===== config.mk =====
export PLATFORM = asap7
export DESIGN_NAME = acc_cpu_core
export DESIGN_NICKNAME = d
export VERILOG_FILES = /design/src/rtl/acc_cpu_core.sv
export SDC_FILE = /design/constraint.sdc
export NUM_CORES = 1
export LEC_CHECK = 0
export BUFFER_PORTS_ARGS = -buffer_cell BUFx2_ASAP7_75t_R
export CAP_MARGIN = 10
export CORE_MARGIN = 1.2
export CORE_UTILIZATION = 40
export CORNER = TC
export DETAILED_ROUTE_END_ITERATION = 8
export SLEW_MARGIN = 20
export SYNTH_ARGS = -nofsm -noshare
export SYNTH_HDL_FRONTEND = slang
export SYNTH_SLANG_ARGS = --single-unit

===== constraint.sdc =====
# times in ps, capacitances in fF
create_clock -name clk -period 1250 [get_ports clk]
set_clock_uncertainty 5 [all_clocks]
set_input_delay 62.5 -clock clk [delete_from_list [all_inputs] [get_ports clk]]
set_output_delay 62.5 -clock clk [all_outputs]
set_load 10 [all_outputs]

===== src/rtl/acc_cpu_core.sv =====
// Accumulator CPU core: parametrised accumulator, on-chip data memory, carry/zero flags,
// valid/ready instruction port and a one-cycle done pulse per retired instruction.
module acc_cpu_core #(
  parameter int DATA_W = 4,
  parameter int ADDR_W = 4
) (
  input  logic              clk,
  input  logic              rst,
  input  logic              instr_valid,
  output logic              instr_ready,
  input  logic [3:0]        opcode,
  input  logic [ADDR_W-1:0] addr,
  input  logic [DATA_W-1:0] imm,
  output logic [DATA_W-1:0] acc_out,
  output logic              carry,
  output logic              zero,
  output logic              done,
  output logic [1:0]        dbg_state_o
);

  // Handshake: an instruction transfers on the rising edge where instr_valid && instr_ready;
  // instr_ready is high only in IDLE, and opcode/addr/imm are captured on that edge.

  typedef enum logic [1:0] {
    S_IDLE = 2'd0,
    S_MEM  = 2'd1,
    S_EXEC = 2'd2,
    S_DONE = 2'd3
  } state_t;

  localparam logic [3:0] OP_ADD   = 4'h0;
  localparam logic [3:0] OP_SUB   = 4'h1;
  localparam logic [3:0] OP_STORE = 4'h2;
  localparam logic [3:0] OP_LOAD  = 4'h3;
  localparam logic [3:0] OP_ADDM  = 4'h4;
  localparam logic [3:0] OP_AND   = 4'h5;
  localparam logic [3:0] OP_OR    = 4'h6;
  localparam logic [3:0] OP_XOR   = 4'h7;
  localparam logic [3:0] OP_NOT   = 4'h8;
  localparam logic [3:0] OP_SHL   = 4'h9;
  localparam logic [3:0] OP_SHR   = 4'hA;
  localparam logic [3:0] OP_LDI   = 4'hB;

  state_t              state_q, state_d;
  logic [3:0]          opc_q, opc_d;
  logic [ADDR_W-1:0]   addr_q, addr_d;
  logic [DATA_W-1:0]   imm_q, imm_d;
  logic [DATA_W-1:0]   acc_q, acc_d;
  logic                carry_q, carry_d;
  logic                zero_q, zero_d;
  logic [DATA_W-1:0]   rd_q;
  logic [DATA_W-1:0]   mem [2**ADDR_W];

  logic                accept;
  logic [DATA_W-1:0]   add_b;
  logic [DATA_W:0]     add_ext;
  logic [DATA_W:0]     sub_ext;
  logic [DATA_W-1:0]   alu_res;
  logic                alu_c;
  logic                wr_acc;
  logic                wr_c;

  assign accept      = instr_valid && (state_q == S_IDLE);
  assign instr_ready = (state_q == S_IDLE);
  assign done        = (state_q == S_DONE);
  assign acc_out     = acc_q;
  assign carry       = carry_q;
  assign zero        = zero_q;
  assign dbg_state_o = state_q;

  // ADDM shares the adder with ADD; its operand comes from the registered memory read.
  assign add_b   = (opc_q == OP_ADDM) ? rd_q : imm_q;
  assign add_ext = {1'b0, acc_q} + {1'b0, add_b};
  assign sub_ext = {1'b0, acc_q} - {1'b0, imm_q};

  always_comb begin
    alu_res = acc_q;
    alu_c   = carry_q;
    wr_acc  = 1'b0;
    wr_c    = 1'b0;
    case (opc_q)
      OP_ADD, OP_ADDM: begin alu_res = add_ext[DATA_W-1:0]; alu_c = add_ext[DATA_W]; wr_acc = 1'b1; wr_c = 1'b1; end
      OP_SUB:  begin alu_res = sub_ext[DATA_W-1:0]; alu_c = sub_ext[DATA_W]; wr_acc = 1'b1; wr_c = 1'b1; end
      OP_LOAD: begin alu_res = rd_q;          wr_acc = 1'b1; end
      OP_AND:  begin alu_res = acc_q & imm_q; wr_acc = 1'b1; end
      OP_OR:   begin alu_res = acc_q | imm_q; wr_acc = 1'b1; end
      OP_XOR:  begin alu_res = acc_q ^ imm_q; wr_acc = 1'b1; end
      OP_NOT:  begin alu_res = ~acc_q;        wr_acc = 1'b1; end
      OP_SHL:  begin alu_res = {acc_q[DATA_W-2:0], 1'b0}; alu_c = acc_q[DATA_W-1]; wr_acc = 1'b1; wr_c = 1'b1; end
      OP_SHR:  begin alu_res = {1'b0, acc_q[DATA_W-1:1]}; alu_c = acc_q[0];        wr_acc = 1'b1; wr_c = 1'b1; end
      OP_LDI:  begin alu_res = imm_q;         wr_acc = 1'b1; end
      default: ;
    endcase
  end

  always_comb begin
    state_d = state_q;
    opc_d   = opc_q;
    addr_d  = addr_q;
    imm_d   = imm_q;
    acc_d   = acc_q;
    carry_d = carry_q;
    zero_d  = zero_q;
    case (state_q)
      S_IDLE: begin
        if (accept) begin
          opc_d   = opcode;
          addr_d  = addr;
          imm_d   = imm;
          state_d = (opcode == OP_LOAD || opcode == OP_ADDM) ? S_MEM : S_EXEC;
        end
      end
      S_MEM:  state_d = S_EXEC;
      S_EXEC: begin
        state_d = S_DONE;
        if (wr_acc) begin
          acc_d  = alu_res;
          zero_d = (alu_res == '0);
        end
        if (wr_c) carry_d = alu_c;
      end
      S_DONE: state_d = S_IDLE;
      default: state_d = S_IDLE;
    endcase
  end

  always_ff @(posedge clk or posedge rst) begin
    if (rst) begin
      state_q <= S_IDLE;
      opc_q   <= '0;
      addr_q  <= '0;
      imm_q   <= '0;
      acc_q   <= '0;
      carry_q <= 1'b0;
      zero_q  <= 1'b0;
    end else begin
      state_q <= state_d;
      opc_q   <= opc_d;
      addr_q  <= addr_d;
      imm_q   <= imm_d;
      acc_q   <= acc_d;
      carry_q <= carry_d;
      zero_q  <= zero_d;
    end
  end

  // Memory contents survive reset; STORE commits on the EXEC edge, so a later MEM read sees it.
  always_ff @(posedge clk) begin
    if (state_q == S_EXEC && opc_q == OP_STORE) mem[addr_q] <= acc_q;
    if (state_q == S_MEM) rd_q <= mem[addr_q];
  end

endmodule


* Word level (Yosys, flattened, before mapping)
Memories as Yosys holds them, arrays and structs flattened. A register that Yosys moved wholly into a read port is not among the register bits.
Cells that the tools add are included.
** Word-level totals
- Register bits :: 20
- RAM bits :: 64
- Bits of input ports :: 15
- Memories kept :: 1
** Memories
- mem :: depth 16, width 4, read ports 1, clocked after memory_dff 1, wr ports 1, RTL line 52 : logic [DATA_W-1:0] mem [2**ADDR_W];
** Operators by class
- Add/sub/neg operators :: 2
- Equal/unequal tests :: 17
- Mux-type cells :: 10
- Bitwise logic cells :: 4
- Reductions and logical operators :: 13
** Operator list (number)
- $pmux 4 s10 :: 1
- $eq 4x3->1 const B :: 5
- $eq 4x4->1 const B :: 4
- $eq 4x2->1 const B :: 3
- $reduce_or 11->1 :: 1
- $logic_not 4->1 :: 2
- $pmux 2 s4 :: 1
- $add 4x4->5 :: 1
- $reduce_or 5->1 :: 1
- $sub 4x4->5 :: 1
- $and 4x4->4 :: 1
- $eq 2x2->1 const B :: 2
- $eq 4x1->1 const B :: 1
- $mux 1 :: 4
- $mux 2 :: 2
- $mux 4 :: 1
- $not 4->4 :: 1
- $or 4x4->4 :: 1
- $pmux 1 s4 :: 1
- $reduce_and 2->1 :: 2
- $reduce_bool 4->1 :: 1
- $xor 4x4->4 :: 1
- $reduce_and 3->1 :: 1
- $eq 2x1->1 const B :: 1
- 5 further kinds :: 6

* Depth between registers and ports, before layout
Gate-level depths: netlist of run 1.
- Depth after elaboration :: 5
- Gate-level depth with buffers :: 12
- Depth with buffers taken out :: 11

* Worst setup path before layout of run 1
Ideal clock, no wire load.
- Path type :: reg-to-reg
- From :: reg acc_q[0], in the netlist acc_out[0]
- To :: reg zero_q, in the netlist zero
- Library setup time :: 8.6 ps
- Arrival time :: 438.2 ps
- Data required time :: 1236.4 ps
- Setup slack :: 798.2 ps
- Stages on the path, launching flop included :: 13
- Path buffers :: 1
- Period minus slack after synthesis :: 451.8 ps
- Path through :: DFFASRHQNx1 > INVx1 > BUFx2 > NOR2x1 > FAx1 > FAx1 > NAND2x1 > OA21x2 > AOI221x1 > OA211x2 > AO21x1 > AO22x1 > AO32x1
** Between the ends
- Cells in the longest elaborated chain, start to end :: 3
** RTL lines
- start: declaration :: RTL line 48 : logic [DATA_W-1:0] acc_q, acc_d;
- start signal: assignment :: RTL line 133 : acc_q <= '0;
- start signal: assignment :: RTL line 141 : acc_q <= acc_d;
- $sub 4x4->5 (tied with other cells) :: RTL line 74 : assign sub_ext = {1'b0, acc_q} - {1'b0, imm_q};
- $pmux 4 s10 (*) :: RTL line 81 : case (opc_q)
- $logic_not 4->1 (*) :: RTL line 118 : zero_d = (alu_res == '0);
- end signal: assignment :: RTL line 143 : zero_q <= zero_d;
- end: declaration :: RTL line 50 : logic zero_q, zero_d;
Every way passes the cells marked *; elsewhere a longest branch is shown, timed or not.
A chain may end at the register's enable or synchronous reset.

* Worst setup path in the final report of run 1
Same ends and word-level chain as after synthesis.

==> flow_summary.ini, run 1 <==
[clock_tree]
insertion_delay_ps = 67
clock_path_buffers = 2
cts_hold_buffers = 0
cts_buffers = 9
cts_tree = done
clk_pin_slew_ps = 30
htreeDepth = 3
cts.sinks = 88
cts_resized = 0
postCtsSetupBuffers = 0
root_buffer = BUFx4

[min_path]
holdPathStages = 2
holdPathEnd = addr_q[2]
hold_path_class = in2reg
hp-start = addr[2]

[critical_path]
reg2regPathDepth = 11
cp_common_cell = FAx1
crit_required_ps = 1309
timing.rr.end = zero
cp.arrival_ps = 593
path_max_fanout = 18
setup.worst_path.end_class = register
worstPathCellList = INVx1, NOR2x1, FAx1, FAx1, NAND2x1, OA21x2, AOI221x1, OA211x2, AO21x1, AO22x1, AO32x1
cpPeakStageDelay_ps = 111
cpMaxStageDelayCell = DFFASRHQNx1
critPathLaunchType = register
r2r_start = acc_out[0]
rrSetupSlack_ps = 716
criticalPathCategory = reg2reg
startpoint = acc_out[0]

[place]
dpl.hpwl_um = 1086
portBuffers = 24
placed_area_um2 = 78.11
place.gp.congestion = 0.5685

[die]
fp.dieH_um = 16.16
die_area_um2 = 261.2
die_x_um = 16.16
start_util_pct = 40.92
core_area_um2 = 185.2
row_count = 50
ioPinCount = 25

[route]
route.detailed.drc = 0
drt_iter0_drc = 110
vias = 5392
wirelength_um = 1552
antenna_left = 0
firstDrtPassIters = 4
via_per_inst = 7.417
avgRoutedWirePerCell_um = 2.135

[timing]
tns_ps = 0
slew_headroom_pct = 30.81
finalMaxSlewViolations = 0
rsz0062_at_grt = false
fin_crit_sh_pct = 42.72
max_freq_mhz = 1873
timing.final.hold_violations = 0
setup_viol = 0
fin_crit_ps = 534.0
tightest_slew_ps = 221.4

[global_routing]
grt_max_degree = 68
overflow = 0
grt_pass1_vias = 4900
grt_pass1_wl_um = 2486
grt_use_total_pct = 7.285

[finish]
final_cell_area_um2 = 80.39
final_common_cell = NAND2x1
area_growth_pct = 6.100
fill_cells = 957
n_antenna_cell = 0
final_cell_mix = NAND2x1, OA21x2, DFFHQNx1
layout-drive-gt1-share_pct = 33.97
nets = 640

[pwr]
p_per_area_nw_per_um2 = 6373
leakage_nw = 67.35
p_sw_w = 0.0002177
switching_share_pct = 42.49
power.total_w = 0.0005124
peakVddDrop_uv = 1240
p_int_w = 0.0002946
p_seq_share_pct = 34.8
p_clk_share_pct = 11.6
power_frac_comb_pct = 53.6

[synth]
yosys_warnings = 1
synth_flop_cell = DFFHQNx1
synth_seq_cells = 88
yosysSeqAreaShare_pct = 36.17
synth_area_um2 = 75.77
synthCells = 605
avgSynthCellArea_um2 = 0.1252
synth_cell_types = 44
async_flop_share_pct = 22.73

[run]
cap_viol_max_count = 0

[status]
outcome = finished, final reports clean
power by group through the flow:
stage / clock network [W] / logic (W) / registers (W)
after floorplan: 0 / 0.000277 / 0.000155
after global placement: 0 / 0.000273 / 0.000181
after detailed placement: 0 / 0.000274 / 0.000182
after CTS: 0.0000601 / 0.000275 / 0.000178
after global routing: 0.0000627 / 0.000288 / 0.000181
final: 0.0000592 / 0.000275 / 0.000178
state kept, by name, summed over array words and instances (netlist names):
register     flops
zero             1
rd_q             4
addr_q           4
carry            1
dbg_state_o      2
acc_out          4
mem             64
imm_q            4
opc_q            4
cells by family after synthesis:
| kind of cell | share of synthesized area, % |
|---|---|
| XOR/XNOR | 1.270 |
| AND/OR/NAND/NOR | 25.55 |
| AO/OA/AOI/OAI | 27.96 |
| adder cells (fa/ha/maj) | 1.155 |
| flip-flops | 36.17 |
| other | 0.05773 |
| buffers and inverters | 7.831 |
per-stage QoR:
| step | hold WS (ps) | utilization, % | instances | setup WS (ps) |
|---|---|---|---|---|
| 2_1_floorplan | 58.85 | - | 624 | 798.2 |
| 3_3_place_gp | 61.19 | 42.18 | 711 | 726.7 |
| 3_5_place_dp | 61.18 | 42.18 | 711 | 717.3 |
| 4_1_cts | 5.887 | 43.42 | 727 | 717.4 |
| 5_1_grt | 2.925 | 43.42 | 727 | 692.8 |
| 6_report | 7.748 | 43.42 | 727 | 716.0 |
worst max path at each step:
stage | endpoint | cells past startpoint
2_1_floorplan | zero | 12
3_3_place_gp | zero | 11
3_5_place_dp | zero | 11
4_1_cts | zero | 11
5_1_grt | zero | 11
6_report | zero | 11
cells in the mapped netlist (2+ instances only):
master,number,area share (%)
AND2x2,14,1.6
AND2x4,2,0.38
AND3x1,9,1.0
AND4x1,7,0.94
AND4x2,2,0.31
AO21x1,55,6.3
AO221x1,4,0.77
AOI21x1,4,0.62
BUFx2,29,2.8
BUFx3,2,0.23
BUFx4f,2,0.31
BUFx6f,5,0.96
DFFASRHQNx1,20,10
DFFHQNx1,68,26
FAx1,3,0.81
INVx1,57,3.3
INVx2,2,0.15
MAJx2,2,0.35
NAND2x1,95,11
NAND2x2,6,1.2
NOR2x1,22,2.5
NOR3x1,2,0.42
OA211x2,27,4.2
OA21x2,88,12
OA22x2,2,0.38
OA31x2,3,0.87
OA33x2,6,1.2
OAI21x1,2,0.31
OR2x2,7,0.81
OR3x1,37,4.3
OR4x1,3,0.40
XNOR2x2,6,1.3
worst max-delay path: cells and delay by family, from the launching register on:
family	cells	cell delay (ps)
buffers and inverters	1	97
AND/OR/NAND/NOR	2	54
adder cells (fa/ha/maj)	2	97
AO/OA/AOI/OAI	6	165
flip-flops	1	111
routing by layer:
metal | track usage, % | routed length, µm
M2 | 17.58 | 664
M3 | 14.47 | 756
M4 | 1.385 | 102
M5 | 1.981 | 29
M6 | 0 | 0
M7 | 0 | 0
layout make-up:
cell class | count | area, µm² | share of cell area (%)
Clock buffer | 13 | 1.750 | 2.176
Sequential cell | 88 | 27.41 | 34.10
Tap cell | 100 | 2.916 | 3.627
Clock inverter | 3 | 0.5395 | 0.6710
Timing Repair Buffer | 25 | 1.837 | 2.285
Tie cell | 20 | 0.8748 | 1.088
Multi-Input combinational cell | 418 | 42.38 | 52.72
Inverter | 60 | 2.683 | 3.337
(Power assumes the default switching activity.)
==> run 2, diff against run 1 <==
==> constraint.sdc (replaced) <==
# times in ps, capacitances in fF
create_clock -name clk -period 445 [get_ports clk]
set_clock_uncertainty 5 [all_clocks]
set_input_delay 22.25 -clock clk [delete_from_list [all_inputs] [get_ports clk]]
set_output_delay 22.25 -clock clk [all_outputs]
set_load 10 [all_outputs]
==> flow_summary.ini, run 2 (synthesized netlist as in run 1, its figures left out) <==
[critical_path]
cp_top_family = compound AO/OA/AOI/OAI gates
reg2regPathDepth = 10
crit_required_ps = 499
path_depth = 10
critPathLaunchType = register
cpMaxStageDelayCell = DFFASRHQNx1
crit_buf_inv = 1
cp_common_cell = FAx1
setup.worst_path.end_class = register
timing.rr.end = zero
r2r_start = imm_q[1]
criticalPathCategory = reg2reg
cp.arrival_ps = 444
cpPeakStageDelay_ps = 75
path_max_fanout = 5
worstPathCellList = INVx1, FAx1, FAx1, NAND2x1, OA21x2, AOI221x1, OA211x2, AO21x1, AO22x1, AO32x1
rrSetupSlack_ps = 55

[route]
via_per_inst = 7.301
drt_iter0_drc = 117
avgRoutedWirePerCell_um = 2.121
antenna_left = 0
vias = 5607
wirelength_um = 1629
route.detailed.drc = 0
firstDrtPassIters = 4

[global_routing]
overflow = 0
grt_use_total_pct = 7.636
grt_pass1_vias = 5090
grt_max_degree = 67
grt_pass1_wl_um = 2586

[timing]
fin_crit_ps = 389.8
fin_crit_sh_pct = 87.60
tns_ps = 0
slew_headroom_pct = 43.13
rsz0062_at_grt = false
timing.final.hold_violations = 0
setup_viol = 0
finalMaxSlewViolations = 0
max_freq_mhz = 2565
tightest_slew_ps = 182.0

[die]
row_count = 50
core_area_um2 = 185.2
ioPinCount = 25
fp.dieH_um = 16.16
start_util_pct = 40.92
die_area_um2 = 261.2
die_x_um = 16.16

[pwr]
power.total_w = 0.001444
p_per_area_nw_per_um2 = 17380
leakage_nw = 70.18
peakVddDrop_uv = 3671

[finish]
final_util_pct = 44.87
finalNonFillerCells = 768
largest_reg_flops = 64
final_common_cell = NAND2x1
area_growth_pct = 9.641
final_cell_mix = NAND2x1, OA21x2, DFFHQNx1
fill_cells = 952
max_flop_register = mem
nets = 682
layout-drive-gt1-share_pct = 38.02
final_cell_area_um2 = 83.08
n_antenna_cell = 0

[clock_tree]
cts_buffers = 9
insertion_delay_ps = 66
root_buffer = BUFx4
postCtsSetupBuffers = 0
cts.sinks = 88
clock_path_buffers = 2
cts_tree = done
htreeDepth = 3
clk_pin_slew_ps = 27

[place]
place.detailed.instances = 726
portBuffers = 24
dpl.hpwl_um = 1128
place.gp.congestion = 0.5855
placed_area_um2 = 79.53

[status]
outcome = finished, final reports clean

[run]
cap_viol_max_count = 0

[min_path]
holdPathEnd = addr_q[2]
hp-start = addr[2]
hold_path_class = in2reg
holdPathStages = 4
## run 2: repair_timing
action / 4_1_cts / 5_1_grt
hold buffers: 26 / 1
resized for setup: 0 / 0
hold endpoints to repair: 34 / 1
## run 2: power breakdown
part / switching [W] / internal, W
registers: 0.0000727 / 0.000375
logic: 0.000462 / 0.000396
clock network: 0.0000843 / 0.0000531
total: 0.000619 / 0.000825
## run 2: per-stage QoR
stage                     setup WS, ps  hold WS, ps
final                            55.17        4.844
after global routing             43.34       0.3757
after CTS                        56.61        1.647
after detailed placement         61.74        44.64
after global placement           67.49        44.41
after floorplan                  8.616        27.92
## run 2: worst max-delay path by stage
stage	from	endpoint	slack [ps]
after global placement	imm_q[1]	zero	67
after floorplan	acc_out[0]	zero	9
final	imm_q[1]	zero	55
after CTS	imm_q[1]	zero	57
after detailed placement	imm_q[1]	zero	62
after global routing	imm_q[1]	zero	43
## run 2: metal layers
layer | vias to the layer above | GRT usage (%) | wire length (µm)
M1 | 2162 | - | -
M5 | 0 | 1.920 | 33
M6 | 0 | 0 | 0
M3 | 275 | 14.77 | 775
M7 | - | 0 | 0
M4 | 28 | 1.519 | 119
M2 | 3142 | 18.97 | 701
## run 2: worst min-delay path: stages
cell	delay, ps
BUFx2	15
BUFx2	17
BUFx2	17
OA21x2	22
## run 2: final cells by class
| type | count | area, µm² | area share, % |
|---|---|---|---|
| multi-input cells | 418 | 42.38 | 51.02 |
| well taps | 100 | 2.916 | 3.510 |
| repair buffers | 67 | 5.234 | 6.300 |
| clock inverters | 3 | 0.3062 | 0.3686 |
| inverters | 60 | 2.683 | 3.229 |
| flip-flops and latches | 88 | 27.41 | 32.99 |
| tie cells | 20 | 0.8748 | 1.053 |
| clock buffers | 12 | 1.268 | 1.527 |
==> run 3, diff against run 2 <==
--- a/config.mk
+++ b/config.mk
@@ -11,6 +11,7 @@
 export CORE_UTILIZATION = 40
 export CORNER = TC
 export DETAILED_ROUTE_END_ITERATION = 8
+export GPL_TIMING_DRIVEN = 0
 export SLEW_MARGIN = 20
 export SYNTH_ARGS = -nofsm -noshare
 export SYNTH_HDL_FRONTEND = slang
==> flow_summary.ini, run 3 (synthesized netlist as in run 1, its figures left out) <==
[critical_path]
cpMaxStageDelayCell = DFFASRHQNx1
timing.rr.end = zero
crit_path_end = zero
cpPeakStageDelay_ps = 76
r2r_start = acc_out[2]
cp.arrival_ps = 485
reg2regPathDepth = 10
crit_required_ps = 503
worstPathCellList = INVx1, BUFx2, FAx1, NAND2x1, OA21x2, AOI221x1, OA211x2, AO21x1, AO22x1, AO32x1
rrSetupSlack_ps = 19
path_max_fanout = 11
critPathLaunchType = register
startpoint = acc_out[2]
setup.worst_path.end_class = register
criticalPathCategory = reg2reg

[status]
outcome = finished, final reports clean

[global_routing]
grt_max_degree = 21
overflow = 0
grt_pass1_wl_um = 2727
grt_pass1_vias = 5333
grt_use_total_pct = 8.158

[clock_tree]
cts.sinks = 88
root_buffer = BUFx4
cts_tree = done
cts_buffers = 9
htreeDepth = 3
clk_pin_slew_ps = 30
clock_path_buffers = 2
insertion_delay_ps = 68

[route]
via_per_inst = 7.156
drt_iter0_drc = 123
avgRoutedWirePerCell_um = 2.170
firstDrtPassIters = 4
vias = 5725
route.detailed.drc = 0
antenna_left = 0
wirelength_um = 1736

[timing]
slew_headroom_pct = 42.97
fin_crit_sh_pct = 95.80
rsz0062_at_grt = false
tns_ps = 0
setup_viol = 0
tightest_slew_ps = 182.5
max_freq_mhz = 2346
finalMaxSlewViolations = 0
fin_crit_ps = 426.3
timing.final.hold_violations = 0

[die]
die_x_um = 16.16
ioPinCount = 25
die_area_um2 = 261.2
fp.dieH_um = 16.16
start_util_pct = 40.92
core_area_um2 = 185.2
row_count = 50

[pwr]
leakage_nw = 74.30
power.total_w = 0.001534
peakVddDrop_uv = 3481
p_per_area_nw_per_um2 = 17780

[finish]
nets = 713
final_cell_mix = NAND2x1, BUFx2, OA21x2
n_antenna_cell = 0
max_flop_register = mem
area_growth_pct = 13.84
layout-drive-gt1-share_pct = 41.00
largest_reg_flops = 64
final_common_cell = NAND2x1

[run]
cap_viol_max_count = 0

[min_path]
hp-start = opcode[0]
hold_path_class = in2reg

[place]
portBuffers = 24
place.gp.congestion = 0.5991
dpl.hpwl_um = 1265
[run 3: per-stage QoR]
step	hold slack (ps)	setup slack (ps)	std cells	util, %	instance area, µm²
2_1_floorplan	27.92	8.616	624	-	76.62
3_3_place_gp	44.42	-25.15	748	43.90	81.28
3_5_place_dp	44.52	-24.84	748	43.90	81.28
4_1_cts	0.2250	7.444	798	46.51	86.12
5_1_grt	1.056	7.178	800	46.58	86.26
6_report	3.992	18.68	800	46.58	86.26
[run 3: timing repair]
item                       in CTS  in global routing
gates resized for setup         2                  0
setup buffers                   1                  0
setup endpoints to repair       1                  1
hold buffers                   33                  3
hold endpoints to repair       33                  3
pin swaps                       1                  1
[run 3: metal layers]
layer	wire, µm	GRT usage, %	vias up
M5	24	1.625	0
M3	849	16.21	312
M1	-	-	2224
M4	151	2.278	20
M2	711	19.54	3169
M6	0	0	0
M7	0	0	-
[run 3: report_power, final]
group | switching (W) | internal (W)
Clock | 0.0000833 | 0.0000971
Combinational | 0.000494 | 0.000424
Sequential | 0.0000599 | 0.000375
[run 3: critical path: cells and delay by family, from the launching register on]
family / cells / cell delay (ps)
DFF: 1 / 76
AOI/OAI and AO/OA: 6 / 164
buffers and inverters: 2 / 101
and+or+nand+nor: 1 / 17
adders and majority gates: 1 / 59
[run 3: worst min-delay path by stage]
stage	end	slack (ps)	cells after the start
floorplan	addr_q[0]	28	1
global placement	addr_q[3]	44	2
detailed placement	addr_q[3]	45	2
CTS	addr_q[0]	0.2	4
global route	opc_q[0]	1	4
finish	opc_q[0]	4	4
[run 3: final cells by class]
type / instances / area, µm²
tie cells: 20 / 0.8748
flip-flops and latches: 88 / 27.41
clock buffers: 14 / 2.143
well taps: 100 / 2.916
clock inverters: 2 / 0.1750
plain buffers: 37 / 3.178
fillers: 968 / 98.91
multi-input cells: 418 / 42.38
repair buffers: 61 / 4.461
inverters: 60 / 2.712
